File: src/rtl/aes_mixcol_engine_if.sv
// Valid/ready handshake bundle for aes_mixcol_engine (upstream state in, transformed state out).
// AES_MIXCOL_BYPASS_EN adds the per-transaction bypass request.
interface aes_mixcol_engine_if;
  logic         in_valid;
  logic         in_ready;
  logic [127:0] in_state;
  logic         in_inverse;
  logic         out_valid;
  logic         out_ready;
  logic [127:0] out_state;
  logic         busy;
`ifdef AES_MIXCOL_BYPASS_EN
  logic         bypass;

  modport master (
    output in_valid, in_state, in_inverse, out_ready, bypass,
    input  in_ready, out_valid, out_state, busy
  );

  modport slave (
    input  in_valid, in_state, in_inverse, out_ready, bypass,
    output in_ready, out_valid, out_state, busy
  );
`else
  modport master (
    output in_valid, in_state, in_inverse, out_ready,
    input  in_ready, out_valid, out_state, busy
  );

  modport slave (
    input  in_valid, in_state, in_inverse, out_ready,
    output in_ready, out_valid, out_state, busy
  );
`endif
endinterface

File: src/rtl/aes_mixcol_engine.sv
// Sequential MixColumns / InvMixColumns over a 128-bit AES state, COLS_PER_CYCLE columns per clock.
// Optional macro AES_MIXCOL_BYPASS_EN: bypass request skips the transform (final AES round).
//
// state | meaning
// IDLE  | in_ready high, waiting for a state to accept
// BUSY  | transforming columns in place, col_cnt_q selects the first column of this cycle
// DONE  | result held on out_state with out_valid until out_ready
module aes_mixcol_engine #(
  parameter int         COLS_PER_CYCLE = 1,
  parameter logic [7:0] POLY           = 8'h1B
) (
  input  logic               clk,
  input  logic               rst_n,
  aes_mixcol_engine_if.slave bus
);

  if (!(COLS_PER_CYCLE == 1 || COLS_PER_CYCLE == 2 || COLS_PER_CYCLE == 4)) begin : g_bad_cpc
    $error("aes_mixcol_engine: COLS_PER_CYCLE must be 1, 2 or 4");
  end

  typedef enum logic [1:0] {
    IDLE = 2'd0,
    BUSY = 2'd1,
    DONE = 2'd2
  } state_e;

  localparam logic [2:0] COL_STEP = 3'(COLS_PER_CYCLE);

  state_e       state_q, state_d;
  logic [1:0]   col_cnt_q, col_cnt_d;
  logic [127:0] work_q, work_d;
  logic         mode_q, mode_d;

  logic         accept;
  logic [2:0]   col_sum;
  logic         last_step;
  logic [1:0]   col_idx;
  logic [31:0]  col_cur [4];
  logic [31:0]  col_new [4];
  logic [127:0] work_mixed;

  function automatic logic [7:0] xtime(input logic [7:0] x);
    return {x[6:0], 1'b0} ^ (x[7] ? POLY : 8'h00);
  endfunction

  function automatic logic [31:0] mix_col(input logic [31:0] col, input logic inv);
    logic [7:0] a  [4];
    logic [7:0] m2 [4];
    logic [7:0] m4 [4];
    logic [7:0] m8 [4];
    logic [7:0] y  [4];
    for (int r = 0; r < 4; r++) begin
      a[r]  = col[31-8*r -: 8];
      m2[r] = xtime(a[r]);
      m4[r] = xtime(m2[r]);
      m8[r] = xtime(m4[r]);
    end
    for (int r = 0; r < 4; r++) begin
      if (!inv) begin
        y[r] = m2[r] ^ (m2[(r+1)%4] ^ a[(r+1)%4]) ^ a[(r+2)%4] ^ a[(r+3)%4];
      end else begin
        y[r] = (m8[r] ^ m4[r] ^ m2[r])
             ^ (m8[(r+1)%4] ^ m2[(r+1)%4] ^ a[(r+1)%4])
             ^ (m8[(r+2)%4] ^ m4[(r+2)%4] ^ a[(r+2)%4])
             ^ (m8[(r+3)%4] ^ a[(r+3)%4]);
      end
    end
    return {y[0], y[1], y[2], y[3]};
  endfunction

  assign accept    = (state_q == IDLE) && bus.in_valid;
  assign col_sum   = {1'b0, col_cnt_q} + COL_STEP;
  assign last_step = col_sum[2];

  // Only the columns selected by col_cnt_q are rewritten; the rest pass through.
  always_comb begin
    col_idx = '0;
    for (int i = 0; i < 4; i++) begin
      col_cur[i] = work_q[127-32*i -: 32];
    end
    col_new = col_cur;
    for (int j = 0; j < COLS_PER_CYCLE; j++) begin
      col_idx          = col_cnt_q + 2'(j);
      col_new[col_idx] = mix_col(col_cur[col_idx], mode_q);
    end
    work_mixed = {col_new[0], col_new[1], col_new[2], col_new[3]};
  end

  always_ff @(posedge clk or negedge rst_n) begin
    if (!rst_n) begin
      state_q   <= IDLE;
      col_cnt_q <= '0;
      work_q    <= '0;
      mode_q    <= 1'b0;
    end else begin
      state_q   <= state_d;
      col_cnt_q <= col_cnt_d;
      work_q    <= work_d;
      mode_q    <= mode_d;
    end
  end

  always_comb begin
    state_d   = state_q;
    col_cnt_d = col_cnt_q;
    work_d    = work_q;
    mode_d    = mode_q;
    unique case (state_q)
      IDLE: begin
        if (accept) begin
          work_d    = bus.in_state;
          mode_d    = bus.in_inverse;
          col_cnt_d = '0;
          state_d   = BUSY;
`ifdef AES_MIXCOL_BYPASS_EN
          if (bus.bypass) state_d = DONE;
`endif
        end
      end
      BUSY: begin
        work_d    = work_mixed;
        col_cnt_d = col_sum[1:0];
        if (last_step) state_d = DONE;
      end
      DONE: begin
        if (bus.out_ready) state_d = IDLE;
      end
      default: state_d = IDLE;
    endcase
  end

  // Outside DONE the output bus reads zero so no partial result is visible.
  always_comb begin
    bus.in_ready  = (state_q == IDLE);
    bus.out_valid = (state_q == DONE);
    bus.busy      = (state_q == BUSY) || (state_q == DONE);
    bus.out_state = (state_q == DONE) ? work_q : '0;
  end

endmodule

File: src/flat_wrapper.sv
// flat-port wrapper written by rule: the top's interface ports become plain ports
module aes_mixcol_engine_flat 
#(
  parameter int         COLS_PER_CYCLE = 1,
  parameter logic [7:0] POLY           = 8'h1B
)
  (clk, rst_n, bus_in_valid, bus_in_state, bus_in_inverse, bus_out_ready, bus_in_ready, bus_out_valid, bus_out_state, bus_busy);
  aes_mixcol_engine_if bus_i ();
  input  logic clk;
  input  logic rst_n;
  input wire logic [$bits(bus_i.in_valid)-1:0] bus_in_valid;
  input wire logic [$bits(bus_i.in_state)-1:0] bus_in_state;
  input wire logic [$bits(bus_i.in_inverse)-1:0] bus_in_inverse;
  input wire logic [$bits(bus_i.out_ready)-1:0] bus_out_ready;
  output wire logic [$bits(bus_i.in_ready)-1:0] bus_in_ready;
  output wire logic [$bits(bus_i.out_valid)-1:0] bus_out_valid;
  output wire logic [$bits(bus_i.out_state)-1:0] bus_out_state;
  output wire logic [$bits(bus_i.busy)-1:0] bus_busy;
  assign bus_i.in_valid = bus_in_valid;
  assign bus_i.in_state = bus_in_state;
  assign bus_i.in_inverse = bus_in_inverse;
  assign bus_i.out_ready = bus_out_ready;
  assign bus_in_ready = bus_i.in_ready;
  assign bus_out_valid = bus_i.out_valid;
  assign bus_out_state = bus_i.out_state;
  assign bus_busy = bus_i.busy;
  aes_mixcol_engine #(.COLS_PER_CYCLE(COLS_PER_CYCLE), .POLY(POLY)) u_core (.clk(clk), .rst_n(rst_n), .bus(bus_i));
endmodule
File: config.mk
export PLATFORM = ihp-sg13g2
export DESIGN_NAME = aes_mixcol_engine_flat
export DESIGN_NICKNAME = d
export VERILOG_FILES = /design/src/rtl/aes_mixcol_engine_if.sv /design/src/rtl/aes_mixcol_engine.sv /design/src/flat_wrapper.sv
export SDC_FILE = /design/constraint.sdc
export NUM_CORES = 1
export LEC_CHECK = 0
export ABC_AREA = 1
export BUFFER_PORTS_ARGS = -buffer_cell sg13g2_buf_2
export CORE_MARGIN = 20
export CORE_UTILIZATION = 53
export DETAILED_ROUTE_END_ITERATION = 10
export HOLD_SLACK_MARGIN = 0.03
export PLACE_DENSITY = 0.76
export SETUP_SLACK_MARGIN = 0.02
export SYNTH_ARGS = -nofsm -noshare
export SYNTH_HDL_FRONTEND = slang
export SYNTH_SLANG_ARGS = --single-unit
File: constraint.sdc
create_clock -name clk -period 2.8 [get_ports clk]
set_clock_uncertainty 0.15 [all_clocks]
set_input_delay 0.28 -clock clk [delete_from_list [all_inputs] [get_ports clk]]
set_output_delay 0.28 -clock clk [all_outputs]
set_load 0.02 [all_outputs]
==> flow_metrics.env, run 1 <==
export IMPL_syn_to_final_growth_pct=26.6
export IMPL_grt_start_max_net_pins=17
export IMPL_rsz0062_at_grt="false"
export IMPL_status="complete, but fails checks"
export IMPL_seq_area_mm2=0.00652
export IMPL_start_util_pct=54.7
export IMPL_multi_input_area_mm2=0.0133
export IMPL_hold_viol_final=0
export IMPL_worst_pin_slew_ps=515
export IMPL_grt_pass1_vias=14400
export IMPL_port_buffers=263
export IMPL_crit_path_end_kind="flip-flop"
export IMPL_violations="max-fanout violations"
export IMPL_place_ws_ps=-4.41
export IMPL_die_h_um=246
export IMPL_vias_per_cell=6.43
export IMPL_ant_nets=0
export IMPL_nFillCells=2013
export IMPL_fin_ws_ps=166
export IMPL_ioPinCount=264
export IMPL_grtUsageTotal_pct=16.2
export IMPL_rows=53
export IMPL_synth_area_mm2=0.0226
export IMPL_clock_path_buffers=3
export IMPL_antenna_found_initial=0
export IMPL_gp_congestion=0.630
export IMPL_nWellTaps=0
export IMPL_syn_inst=1830
export IMPL_dp_hpwl_mm=59.6
export IMPL_htree_levels=5
export IMPL_cp_required_ps=2900
export IMPL_synth_area_leaders="dfrbpq_1 29%, nand2_1 16%, xnor2_1 16%"
export IMPL_fin_crit_ps=2630
export IMPL_drv_cap=0
export IMPL_cts_inserted_buffers=49
export IMPL_die_w_um=246
export IMPL_num_vias=15100
export IMPL_syn_area_per_cell_um2=12.3
export IMPL_clock_sinks=133
export IMPL_route_metal3_wl_mm=33.5
export IMPL_grt_overflow=0
export IMPL_tritoncts="done"
export IMPL_wl_per_cell_um=32.5
export IMPL_ys_seq_elements=133
export IMPL_yosysSeqAreaShare_pct=28.9
export IMPL_fmax_ghz=0.380
export IMPL_synth_most_common_cell="nand2_1"
export IMPL_hp_class="reg2reg"
export IMPL_final_setup_viol_count=0
export IMPL_synth_top_area_cell="dfrbpq_1"
export IMPL_root_buffer="buf_8"
export IMPL_syn_num_nets=1963
export IMPL_finalMaxSlewViolations=0
export IMPL_drive_gt1_share_pct=17.7
export IMPL_drtPass1Iterations=5
export IMPL_yosysTopAreaCellShare_pct=28.9
export IMPL_drt_metal2_wl_mm=33.4
export IMPL_critical_path_arrival_ps=2730
export IMPL_clock_latency_ps=380
export IMPL_wl_metal4_mm=9.06
export IMPL_slew_headroom_pct=79.5
export IMPL_drc=0
export IMPL_start_kind="flip-flop"
export IMPL_grt_pass1_wl_mm=111
export IMPL_yosys_warnings=1
export IMPL_synth_common_cells="498 x nand2_1, 241 x xnor2_1, 165 x nor2_1"
export IMPL_num_nets_final=2481
export IMPL_wl_mm=76.4
export IMPL_crit_type="reg2reg"
export IMPL_drt_iter0_markers=1448
export IMPL_post_route_period_util_pct=94.1
export IMPL_yosysUniqueCellTypes=28
export IMPL_insertedDiodeCount=0
export IMPL_synth_flop_cell="dfrbpq_1"
export IMPL_die_area_mm2=0.0607
export IMPL_top_layer="Metal5"
export IMPL_clk_pin_slew_ps=30
export IMPL_cp_max_fo=8
export IMPL_drv_fanout=1
export IMPL_coreArea_mm2=0.0413
==> per-stage QoR <==
| stage | instances | setup TNS [ps] | instance area [µm²] | util, % | hold slack (ps) |
|---|---|---|---|---|---|
| floorplan | 1830 | 0 | 22600 | - | 157 |
| global placement | 2153 | 0 | 24700 | 59.9 | 167 |
| detailed placement | 2153 | -7.31 | 24700 | 59.9 | 173 |
| CTS | 2343 | 0 | 28400 | 68.9 | 180 |
| global route | 2351 | 0 | 28600 | 69.2 | 196 |
| finish | 2351 | 0 | 28600 | 69.2 | 185 |
==> kinds of logic after synthesis <==
| logic type | share of synthesized area (%) |
|---|---|
| XOR/XNOR | 17.3 |
| buffers and inverters | 12.1 |
| flip-flops | 28.9 |
| AO/OA/AOI/OAI | 10.4 |
| AND/OR/NAND/NOR | 31.3 |
==> state kept, by name, summed over array words and instances, names as in the netlist <==
name and cells:
u_core.col_cur 128, u_core.state_q 2, u_core.col_cnt_q 2, u_core.mode_q 1
==> repair_timing <==
item | in CTS | in global routing
resized for setup | 1 | 8
hold buffers | 133 | 0
pin swaps | 1 | 7
endpoints found under the hold margin | 132 | 0
setup buffers | 3 | 8
setup endpoints to repair | 9 | 84
cloned | 0 | 0
==> cells in the final DEF, fill, tap and decap left out <==
cell type / n
xnor2_1: 241
nand2b_1: 19
nor2_2: 14
nand3b_1: 1
nor3_1: 4
o21ai_1: 59
dfrbpq_2: 2
dfrbpq_1: 131
a21o_1: 5
nor2b_1: 46
a22oi_1: 134
inv_2: 6
a21oi_2: 4
nand2_2: 42
buf_2: 288
nand3_1: 105
nor2_1: 165
buf_8: 39
buf_16: 16
buf_1: 188
dlygate4sd3_1: 133
buf_4: 3
or2_1: 3
inv_4: 1
xor2_1: 28
inv_1: 146
inv_8: 2
a21oi_1: 27
and2_1: 2
nand2_1: 497
==> final cells by class <==
type	count	area share, %
Timing Repair Buffer	618	22.2
Clock inverter	5	0.0953
Inverter	150	3.01
Multi-Input combinational cell	1396	46.6
Clock buffer	49	5.27
Sequential cell	133	22.8
==> path summary, 6_finish.rpt <==
| kind | startpoint | to | slack, ps | cells after the start |
|---|---|---|---|---|
| worst min register to register | u_core.col_cur[72] | u_core.col_cur[72] | 190 | 2 |
| max in group asynchronous | rst_n | u_core.col_cur[93] | 1300 | 5 |
| min in group asynchronous | rst_n | u_core.col_cur[1] | 420 | 2 |
| worst min-delay path | u_core.col_cur[72] | u_core.col_cur[72] | 190 | 2 |
| worst max-delay path | u_core.col_cnt_q[1] | u_core.col_cur[17] | 170 | 17 |
| worst max register to register | u_core.col_cnt_q[1] | u_core.col_cur[17] | 170 | 17 |
==> worst max-delay path, stage by stage, from the launching register on <==
cell and delay [ps]:
dfrbpq_2 250, buf_1 140, buf_1 170, nand3_1 80, nand2_1 130, nor2_2 160
buf_4 190, nand2_1 80, nand2_1 110, buf_1 140, xnor2_1 160, xnor2_1 130
xnor2_1 170, o21ai_1 90, o21ai_1 110, buf_2 140, nand2_1 70, nand2_1 50
==> layer usage <==
layer   up-vias  global-route usage, %
Metal1     6892                      -
Metal5        -                  0.102
Metal4       43                   2.34
Metal3     1153                   25.3
Metal2     7032                   38.5
Power of run 1 is left out: the tool's default activity adds up to more than one toggle a clock period on the data nets, which glitch-free logic cannot reach.
==> inputs of run 2 (changes only) <==
- RECOVER_POWER: not set -> 50
==> run 2 against run 1 <==
The run still ends with max-fanout violations unresolved. Sequential share of layout area rose by 0.092 points. Clock-buffer cell count did not move. Design area fell by 0.40%. Sequential cell count did not move. Global-route usage did not move. Core utilization fell by 0.28 points.
==> flow_metrics.env, run 2 (synthesis results as in run 1) <==
export IMPL_most_common_layout_cells="497 x nand2_1, 251 x buf_1, 241 x xnor2_1"
export IMPL_wl_metal4_mm=8.92
export IMPL_fin_crit_ps=2630
export IMPL_drive_gt1_share_pct=15.1
export IMPL_wl_per_cell_um=32.4
export IMPL_hp_class="reg2reg"
export IMPL_cp_max_fo=8
export IMPL_nFillCells=2054
export IMPL_grt_pass1_vias=14400
export IMPL_seq_area_mm2=0.00652
export IMPL_cpMostUsedCell="nand2_1"
export IMPL_die_h_um=246
export IMPL_vias_per_cell=6.42
export IMPL_drtPass1Iterations=5
export IMPL_port_buffers=263
export IMPL_start_util_pct=54.7
export IMPL_drc=0
export IMPL_violations="max-fanout violations"
export IMPL_worst_pin_slew_ps=515
export IMPL_dp_hpwl_mm=59.6
export IMPL_route_metal3_wl_mm=33.6
export IMPL_start_kind="flip-flop"
export IMPL_root_buffer="buf_8"
export IMPL_largest_reg_flops=128
export IMPL_drv_fanout=1
export IMPL_slew_headroom_pct=79.5
export IMPL_wl_mm=76.2
export IMPL_num_nets_final=2481
export IMPL_ant_nets=0
export IMPL_hold_viol_final=0
export IMPL_final_common_cell="nand2_1"
export IMPL_grt_pass1_wl_mm=111
export IMPL_cts_inserted_buffers=49
export IMPL_crit_type="reg2reg"
export IMPL_path_cells="buf_1 -> buf_1 -> nand3_1 -> nand2_1 -> nor2_2 -> buf_4 -> nand2_1 -> nand2_1 -> buf_1 -> xnor2_1 -> xnor2_1 -> xnor2_1 -> o21ai_1 -> o21ai_1 -> buf_2 -> nand2_1 -> nand2_1"
export IMPL_final_setup_viol_count=0
export IMPL_die_w_um=246
export IMPL_grtUsageTotal_pct=16.2
export IMPL_htree_levels=5
export IMPL_die_area_mm2=0.0607
export IMPL_insertedDiodeCount=0
export IMPL_grt_overflow=0
export IMPL_critical_path_arrival_ps=2730
export IMPL_clk_pin_slew_ps=30
export IMPL_slowest_stage="dfrbpq_2"
export IMPL_clock_path_buffers=3
export IMPL_drt_metal2_wl_mm=33.3
export IMPL_ioPinCount=264
export IMPL_syn_to_final_growth_pct=26.1
export IMPL_drt_iter0_markers=1408
export IMPL_slowest_delay_ps=250
export IMPL_nWellTaps=0
export IMPL_multi_input_area_mm2=0.0133
export IMPL_status="complete, but fails checks"
export IMPL_fmax_ghz=0.380
export IMPL_coreArea_mm2=0.0413
export IMPL_cp_required_ps=2900
export IMPL_finalMaxSlewViolations=0
export IMPL_gp_congestion=0.630
export IMPL_tritoncts="done"
export IMPL_num_vias=15100
export IMPL_finalInstanceArea_mm2=0.0284
export IMPL_grt_start_max_net_pins=17
export IMPL_crit_path_end_kind="flip-flop"
export IMPL_post_route_period_util_pct=94.1
export IMPL_drv_cap=0
export IMPL_rows=53
export IMPL_clock_sinks=133
export IMPL_antenna_found_initial=0
export IMPL_postPlaceCellArea_mm2=0.0247
export IMPL_clock_latency_ps=380
export IMPL_rsz0062_at_grt="false"
run 2: path summary, 6_finish.rpt:
| kind | depth (start not counted) | end | start | slack (ps) |
|---|---|---|---|---|
| max in group asynchronous | 5 | u_core.col_cur[76] | rst_n | 1180 |
| hold / removal | 2 | u_core.col_cur[19] | u_core.col_cur[19] | 190 |
| min in group asynchronous | 2 | u_core.col_cur[1] | rst_n | 540 |
| setup / recovery | 17 | u_core.col_cur[17] | u_core.col_cnt_q[1] | 170 |
| hold reg to reg | 2 | u_core.col_cur[19] | u_core.col_cur[19] | 190 |
| setup reg to reg | 17 | u_core.col_cur[17] | u_core.col_cnt_q[1] | 170 |
run 2: routing by layer:
layer,track usage [%],vias to the layer above,part of all wire (%)
Metal1,-,6894,-
Metal3,25.3,1108,44
Metal5,0.102,-,0.49
Metal2,38.5,7064,44
Metal4,2.34,31,12
run 2: timing repair:
action	4_1_cts	5_1_grt
setup endpoints to repair	9	84
pin swaps	1	7
hold endpoints to repair	132	0
hold buffers	133	0
setup buffers	3	8
resized for setup	1	8
run 2: area by class of cell:
cell class                 instances  share of cell area [%]
multi-input combinational       1396                    46.8
sequential                       133                    22.9
timing repair buffer             618                    21.9
clock buffer                      49                    5.29
inverter                         150                    3.02
clock inverter                     5                  0.0957
run 2: critical path, delay by kind of cell (launching register included):
family / cells / cell delay [ps]
buffers and inverters: 5 / 770
AND/OR/NAND/NOR: 7 / 680
XOR/XNOR: 3 / 460
flip-flops: 1 / 250
AO/OA/AOI/OAI: 2 / 200
run 2: per-stage QoR:
stage | cells | hold slack, ps | setup slack (ps) | util, % | setup TNS, ps
CTS | 2343 | 180 | 56.4 | 68.9 | 0
floorplan | 1830 | 157 | 646 | - | 0
global route | 2351 | 196 | 6.26 | 68.9 | 0
global placement | 2153 | 167 | 25.6 | 59.9 | 0
finish | 2351 | 186 | 166 | 68.9 | 0
detailed placement | 2153 | 173 | -4.41 | 59.9 | -7.31
Power of run 2 is left out for the same reason.
==> inputs of run 3 (changes only) <==
- CORE_ASPECT_RATIO: not set -> 0.8
==> run 3 against run 2 <==
The run still ends with max-fanout violations unresolved. Register-to-register slack got worse by 40 ps. Final cell count rose by 0.17%. Design area barely moved. Core utilization fell by 0.87 points. Sequential share of layout area barely moved. Non-clock buffer count rose by 4. Critical path depth did not move.
==> flow_metrics.env, run 3 (synthesis results as in run 1) <==
export IMPL_whs_endpoint="u_core.col_cur[83]"
export IMPL_worst_pin_slew_ps=607
export IMPL_hold_ws_ps=186
export IMPL_wl_per_cell_um=32.4
export IMPL_path_cells="buf_8 -> nand2_2 -> buf_4 -> buf_1 -> o21ai_1 -> nor2_1 -> xnor2_1 -> xnor2_1 -> nand2_1 -> nand2_1 -> nand2_1 -> nand2_1 -> nand2b_1 -> nand3_1 -> nand2_2 -> nand2_1 -> nand2_1"
export IMPL_dp_hpwl_mm=59.6
export IMPL_grt_overflow=0
export IMPL_clock_path_buffers=3
export IMPL_holdPathStages=2
export IMPL_fmax_ghz=0.375
export IMPL_drv_cap=0
export IMPL_start_util_pct=54.0
export IMPL_gp_congestion=0.634
export IMPL_reg2reg_to="u_core.col_cur[35]"
export IMPL_status="complete, but fails checks"
export IMPL_grtUsageTotal_pct=16.1
export IMPL_reg2reg_slack_ps=130
export IMPL_grt_start_max_net_pins=17
export IMPL_cts_inserted_buffers=49
export IMPL_ioPinCount=264
export IMPL_cpMostUsedCell="nand2_1"
export IMPL_coreArea_mm2=0.0418
export IMPL_finalMaxSlewViolations=0
export IMPL_nFillCells=2075
export IMPL_nWellTaps=0
export IMPL_die_h_um=225
export IMPL_slowest_delay_ps=340
export IMPL_syn_to_final_growth_pct=26.2
export IMPL_root_buffer="buf_8"
export IMPL_final_common_cell="nand2_1"
export IMPL_htree_levels=5
export IMPL_num_vias=15200
export IMPL_grt_pass1_wl_mm=111
export IMPL_rsz0062_at_grt="false"
export IMPL_crit_path_end_kind="flip-flop"
export IMPL_min_from="u_core.col_cur[83]"
export IMPL_vias_per_cell=6.44
export IMPL_die_area_mm2=0.0608
export IMPL_hp_class="reg2reg"
export IMPL_largest_reg_flops=128
export IMPL_critical_path_arrival_ps=2780
export IMPL_drv_fanout=1
export IMPL_start_kind="flip-flop"
export IMPL_tritoncts="done"
export IMPL_crit_type="reg2reg"
export IMPL_clock_latency_ps=380
export IMPL_ant_nets=0
export IMPL_cp_required_ps=2910
export IMPL_insertedDiodeCount=0
export IMPL_final_setup_viol_count=0
export IMPL_antenna_found_initial=0
export IMPL_post_route_period_util_pct=95.3
export IMPL_drive_gt1_share_pct=15.2
export IMPL_drtPass1Iterations=5
export IMPL_drc=0
export IMPL_die_w_um=271
export IMPL_fin_crit_ps=2670
export IMPL_slew_headroom_pct=75.8
export IMPL_num_nets_final=2485
export IMPL_drt_iter0_markers=1359
export IMPL_rr_worst_depth=17
export IMPL_grt_pass1_vias=14300
export IMPL_cp_max_fo=8
export IMPL_reg2reg_from="u_core.col_cnt_q[0]"
export IMPL_clk_pin_slew_ps=30
export IMPL_wl_mm=76.4
export IMPL_rows=48
export IMPL_most_common_layout_cells="491 x nand2_1, 257 x buf_1, 241 x xnor2_1"
export IMPL_clock_sinks=133
export IMPL_hold_viol_final=0
export IMPL_violations="max-fanout violations"
export IMPL_slowest_stage="xnor2_1"
export IMPL_port_buffers=263
[run 3: cell types whose count changed in the layout (fill, tap and decap cells not counted), moves of 2 or more]
cell      before  now
nand2_1      497  491
nor2_2        14   17
dfrbpq_2       2    0
buf_8         39   36
nor2_1       165  162
buf_1        251  257
nand2_2       42   48
dfrbpq_1     131  133
[run 3: worst max path at each step]
stage                                   start             endpoint  slack, ps
final                     u_core.col_cnt_q[0]   u_core.col_cur[35]        130
after global routing      u_core.col_cnt_q[0]   u_core.col_cur[35]         20
after CTS                 u_core.col_cnt_q[0]   u_core.col_cur[46]         40
after detailed placement  u_core.col_cnt_q[0]   u_core.col_cur[78]        -80
after global placement    u_core.col_cnt_q[0]   u_core.col_cur[46]         40
after floorplan           u_core.col_cnt_q[0]  u_core.col_cur[101]        650
[run 3: per-layer routing]
layer	track usage (%)	routed length [µm]
Metal4	1.86	8390
Metal5	0.0963	389
Metal3	26.0	34500
Metal2	37.6	33100
[run 3: cell type report]
cell class / instances / area [µm²] / share of cell area (%)
clock inverter: 5 / 27.2 / 0.0956
timing repair buffer: 622 / 6210 / 21.8
multi-input combinational: 1396 / 13300 / 46.9
sequential: 133 / 6520 / 22.9
inverter: 150 / 858 / 3.02
clock buffer: 49 / 1500 / 5.28
[run 3: what timing repair did]
| item | in CTS | in global routing |
|---|---|---|
| setup buffers | 1 | 19 |
| hold buffers | 133 | 0 |
| setup endpoints to repair | 4 | 95 |
| hold endpoints to repair | 132 | 0 |
| pin swaps | 1 | 19 |
| resized for setup | 1 | 16 |
[run 3: stage by stage]
step                instances  worst slack, ps  util, %  cell area (µm²)  setup TNS, ps
floorplan                1830              646        -            22600              0
global placement         2148             39.3     58.9            24600              0
detailed placement       2148            -78.3     58.9            24600           -214
CTS                      2336             41.2     67.8            28300              0
global route             2355             18.8     68.1            28500              0
finish                   2355              130     68.1            28500              0
[run 3: critical path: cells and delay by family, from the launching register on]
kind	cells	cell delay (ps)
AO/OA/AOI/OAI	1	80
buffers and inverters	3	440
XOR/XNOR	2	660
flip-flops	1	250
AND/OR/NAND/NOR	11	960
Power of run 3 is left out for the same reason.
